===== src/rtl/sync_debounce_pkg.sv =====
// Shared constants and helpers for the sync_debounce block.
//
// DEBOUNCE_10MS : default accept count, 10 ms of stable input at 50 MHz.
// cnt_width()   : per-bit counter width, max(1, $clog2(count)).
package sync_debounce_pkg;

  localparam int unsigned DEBOUNCE_10MS = 500000;

  // A count of 1 or 2 still needs one counter bit; $clog2(1) would give 0.
  function automatic int unsigned cnt_width(input int unsigned count);
    return (count <= 2) ? 1 : $clog2(count);
  endfunction

endpackage


===== src/rtl/sync_debounce_bit.sv =====
// One-bit debouncer: counts consecutive clocks on which the synchronized input
// differs from the stable level and accepts the new level on the COUNT-th one.
//
// Ports:
//   clk   clock
//   rst   synchronous active-low reset
//   i     synchronized input bit
//   o     debounced stable level (INIT at reset)
//   rise  registered one-clock pulse, o went 0->1
//   fall  registered one-clock pulse, o went 1->0
//   take  combinational: this bit accepts a change at the next posedge; the
//         top registers the OR of these into chg so it lines up with rise/fall
module sync_debounce_bit #(
  parameter int unsigned COUNT = 4,
  parameter int unsigned CW    = 2,
  parameter logic        INIT  = 1'b0
) (
  input  logic clk,
  input  logic rst,
  input  logic i,
  output logic o,
  output logic rise,
  output logic fall,
  output logic take
);

  localparam logic [CW-1:0] CntLast = CW'(COUNT - 1);

  logic [CW-1:0] cnt_q, cnt_d;
  logic          lvl_q, lvl_d;
  logic          rise_q, rise_d;
  logic          fall_q, fall_d;
  logic          take_d;

  always_comb begin
    cnt_d  = '0;
    lvl_d  = lvl_q;
    rise_d = 1'b0;
    fall_d = 1'b0;
    take_d = 1'b0;
    // A match clears the count, so a glitch shorter than COUNT restarts it.
    if (i != lvl_q) begin
      if (cnt_q == CntLast) begin
        lvl_d  = i;
        rise_d = i;
        fall_d = ~i;
        take_d = 1'b1;
      end else begin
        cnt_d = cnt_q + CW'(1);
      end
    end
  end

  always_ff @(posedge clk) begin
    if (!rst) begin
      cnt_q  <= '0;
      lvl_q  <= INIT;
      rise_q <= 1'b0;
      fall_q <= 1'b0;
    end else begin
      cnt_q  <= cnt_d;
      lvl_q  <= lvl_d;
      rise_q <= rise_d;
      fall_q <= fall_d;
    end
  end

  assign o    = lvl_q;
  assign rise = rise_q;
  assign fall = fall_q;
  assign take = take_d;

endmodule


===== src/rtl/sync_debounce.sv =====
// Debounce and edge-detect stage for already-synchronized slow inputs
// (console switches, buttons, status lines). Each bit is independent.
//
// Ports:
//   clk   clock, single domain
//   rst   synchronous active-low reset
//   i     [WIDTH] synchronized inputs
//   o     [WIDTH] debounced levels, INIT at reset
//   rise  [WIDTH] one-clock pulse per bit on 0->1 of o
//   fall  [WIDTH] one-clock pulse per bit on 1->0 of o
//   chg   OR of all rise/fall pulses, registered in the same clock
module sync_debounce
  import sync_debounce_pkg::*;
#(
  parameter int unsigned     WIDTH = 1,
  parameter logic [WIDTH-1:0] INIT = '0,
  parameter int unsigned     COUNT = DEBOUNCE_10MS
) (
  input  logic             clk,
  input  logic             rst,
  input  logic [WIDTH-1:0] i,
  output logic [WIDTH-1:0] o,
  output logic [WIDTH-1:0] rise,
  output logic [WIDTH-1:0] fall,
  output logic             chg
);

  localparam int unsigned CW = cnt_width(COUNT);

  logic [WIDTH-1:0] take;
  logic             chg_q, chg_d;

  for (genvar n = 0; n < WIDTH; n++) begin : g_bit
    sync_debounce_bit #(
      .COUNT(COUNT),
      .CW   (CW),
      .INIT (INIT[n])
    ) u_bit (
      .clk  (clk),
      .rst  (rst),
      .i    (i[n]),
      .o    (o[n]),
      .rise (rise[n]),
      .fall (fall[n]),
      .take (take[n])
    );
  end

  always_comb begin
    chg_d = |take;
  end

  always_ff @(posedge clk) begin
    if (!rst) begin
      chg_q <= 1'b0;
    end else begin
      chg_q <= chg_d;
    end
  end

  assign chg = chg_q;

endmodule

===== config.mk =====
export PLATFORM = asap7
export DESIGN_NAME = sync_debounce
export DESIGN_NICKNAME = d
export VERILOG_FILES = /design/src/rtl/sync_debounce_pkg.sv /design/src/rtl/sync_debounce_bit.sv /design/src/rtl/sync_debounce.sv
export SDC_FILE = /design/constraint.sdc
export NUM_CORES = 1
export LEC_CHECK = 0
export BUFFER_PORTS_ARGS = -buffer_cell BUFx4_ASAP7_75t_R
export CORE_MARGIN = 1.5
export CORE_UTILIZATION = 25
export CORNER = WC
export CTS_CLUSTER_SIZE = 12
export DETAILED_ROUTE_END_ITERATION = 6
export PLACE_DENSITY = 0.53
export SYNTH_ARGS = -nofsm -noshare
export SYNTH_HDL_FRONTEND = slang
export SYNTH_SLANG_ARGS = --single-unit

===== constraint.sdc =====
# times in ps, capacitances in fF
create_clock -name clk -period 937 [get_ports clk]
set_input_delay 0 -clock clk [delete_from_list [all_inputs] [get_ports clk]]
set_output_delay 0 -clock clk [all_outputs]
set_load 0.5 [all_outputs]

==> key figures <==
Worst setup path
  – Slowest cell on the critical path: OR5x1
  – Max stage delay on crit path: between 100 and 150 ps
  – Startpoint class of the critical path: register
  – Crit path kind: register to register
  – Delay-heaviest family, CP: simple AND/OR/NAND/NOR gates
  – CP Buf/Inv Count: 0
  – Crit Path Max Fanout: 18
  – CP Cell Sequence: OR5x1, OR5x1, OA31x2, OA211x2
  – Arrival @ worst endpoint: 554 ps
  – R2r startpoint: g_bit[0].u_bit.cnt_q[0]
  – Worst Setup End Kind: register
  – CP required: about 1000 ps
  – CP Launch Point: g_bit[0].u_bit.cnt_q[0]
  – Crit path top cell by count: OR5x1

CTS
  – Clock latency on the worst-skew pair: approximately 70 ps
  – H-tree levels: 1
  – Root Buffer: BUFx2
  – Hold-fix buffers, CTS: 4
  – TritonCTS Buffers: 3
  – Clock Sinks: 23
  – Post-CTS setup buffer count: 0
  – Clock Tree Buf Depth: 2
  – TritonCTS clock tree: done
  – Clock transition at the registers of the reported paths: 57 ps
  – Post-CTS sizing: 0

Die
  – Die Wd: ~11 µm
  – Starting density of the core: approximately a quarter
  – FP Rows: 29
  – Ports: 7
  – Core Area: 62.2 µm²
  – Full die area: between 100 and 150 µm²
  – Die height: around 11 µm

Logic synthesis
  – Ys flop type: DFFHQNx1
  – Library cells used by synthesis: 21
  – Commonest cells in the netlist: DFFHQNx1 (23), INVx1 (11), OAI21x1 (10)
  – Synth area leaders: DFFHQNx1 (42%), BUFx6f (7.4%), OAI21x1 (7.4%)
  – Area share of the largest cell type after synthesis: a little over two fifths
  – Synthesized net count: about 120
  – Register area share after synthesis: 42.4%
  – Largest area contributor in the netlist: DFFHQNx1
  – Most common cell in the netlist: DFFHQNx1
  – Post-synthesis register bit count: 23
  – Post-Synthesis Cells: approximately 110
  – Synth warnings: 1
  – Synthesized area: approximately 16 µm²
  – Async set-or-reset flop fraction in the synthesized netlist: 0%
  – Mean Syn Cell Area: between 0.1 and 0.15 µm²

Routing
  – Via count: around 930
  – Vias per cell: 5.36
  – Routed Antenna Nets: 0
  – DR pass1 iterations: 3
  – Drt drc: 0
  – Routed WL per cell: approximately 1.2 µm
  – Final WL: between 200 and 250 µm
  – Starting DRT DRC Count: 23

GRT
  – First-pass GRT wire length: between 300 and 400 µm
  – Largest net degree at the start of global routing: 19
  – Vias in the first global route: 835
  – Gr usage total: 2.23%
  – Gr ovfl total: 0

Timing
  – Final count of hold timing violations: 0
  – Unrepaired setup endpoints after global routing: no
  – Setup TNS: 0 ps
  – Setup Viol. Count Final: 0
  – Slew @ Worst Pin: between 200 and 250 ps
  – Crit path time final: 484 ps
  – Slew margin rel.: about a third
  – Slew Viols, Final: 0
  – Fin crit share: about half
  – Fmax: between 2000 and 2500 MHz
  – Worst clock skew: about 6.2 ps

Run
  – Max-Cap Viols: 0

Finish
  – Syn-to-layout area delta: 9.22%
  – Share of cells above drive strength 1: between 30% and 40%
  – Final Net Count: roughly 120
  – Diode count: 0
  – # fillers: roughly 280

Pwr
  – Leakage: between 200 and 250 nW
  – Tot Pwr: 0.0341 mW
  – Power per cell area: 1980 mW/mm²
  – VDD IR max: 364 µV

Placed design
  – Detail Placement HPWL: 156 µm
  – Routability congestion estimate from global placement: between 0.5 and 0.6
  – IO Port Bufs: 6

Hold path
  – Hold Crit Class: input port to register
  – Min-delay src: rst

Outcome
  – Outcome: complete, no violations
kinds of logic after synthesis:
| kind of cell | synth area share [%] |
|---|---|
| AND/OR/NAND/NOR | 26.5 |
| flip-flops | 42.4 |
| buffers and inverters | 12.1 |
| AO/OA/AOI/OAI | 13.9 |
| XOR/XNOR | 5.07 |
final timing paths:
path | to | slack, ps | cells past startpoint
max | g_bit[0].u_bit.cnt_q[17] | 453 | 4
min | chg | 14 | 5
max reg2reg | g_bit[0].u_bit.cnt_q[17] | 453 | 4
min reg2reg | g_bit[0].u_bit.cnt_q[4] | 96 | 2
registers in the layout, summed over array words and instances (netlist names):
| signal | count |
|---|---|
| g_bit.u_bit.cnt_q | 19 |
| chg | 1 |
| g_bit.u_bit.fall | 1 |
| g_bit.u_bit.o | 1 |
| g_bit.u_bit.rise | 1 |
layout make-up:
class	instances	area, µm²	area share [%]
inverters	11	0.481	2.79
multi-input cells	67	7.19	41.6
clock buffers	4	0.292	1.69
flip-flops and latches	23	6.71	38.9
well taps	58	1.69	9.80
repair buffers	10	0.904	5.24
placed cells by master (no fill, tap or decap):
master	synthesis	layout
DFFHQNx1	23	23
INVx1	11	11
OAI21x1	10	10
AND3x1	9	9
BUFx2	2	8
OA211x2	7	7
OR2x2	6	6
NAND2x1	6	6
AND2x2	6	6
BUFx4	0	6
OR3x1	5	5
OR5x1	4	4
OR4x1	3	3
XNOR2x2	3	3
XOR2x2	2	2
OR4x2	2	2
OA31x2	1	1
NOR2x1	1	1
NOR3x1	1	1
OR5x2	1	1
power breakdown:
part | internal, mW | total, mW | leakage (nW) | switching (mW)
Clock | 0.00339 | 0.00980 | 3.77 | 0.00641
Combinational | 0.000648 | 0.00133 | 148 | 0.000534
Sequential | 0.0228 | 0.0230 | 57.9 | 0.000138
Total | 0.0268 | 0.0341 | 210 | 0.00708
stage by stage:
| stage | hold slack, ps | std cells | instance area, µm² | utilization, % | worst slack, ps |
|---|---|---|---|---|---|
| 2_1_floorplan | -5.10 | 112 | 15.8 | - | 477 |
| 3_3_place_gp | 33.9 | 165 | 16.7 | 26.8 | 469 |
| 3_5_place_dp | 33.9 | 165 | 16.7 | 26.8 | 462 |
| 4_1_cts | 13.2 | 173 | 17.3 | 27.8 | 455 |
| 5_1_grt | 11.5 | 173 | 17.3 | 27.8 | 439 |
| 6_report | 14.0 | 173 | 17.3 | 27.8 | 453 |
worst min-delay path, cell delays in order:
cell	delay (ps)
BUFx2	23
BUFx4	39
NAND2x1	18
OR4x2	24
INVx1	10
per-layer routing:
layer | vias to the layer above | wire (µm) | global-route usage, %
M1 | 385 | - | -
M5 | 0 | 4 | 1.23
M4 | 1 | 9 | 0.430
M3 | 29 | 98 | 4.10
M7 | - | 0 | 0
M2 | 512 | 100 | 5.11
M6 | 0 | 0 | 0
No activity file was read; power rests on OpenSTA's default activity.
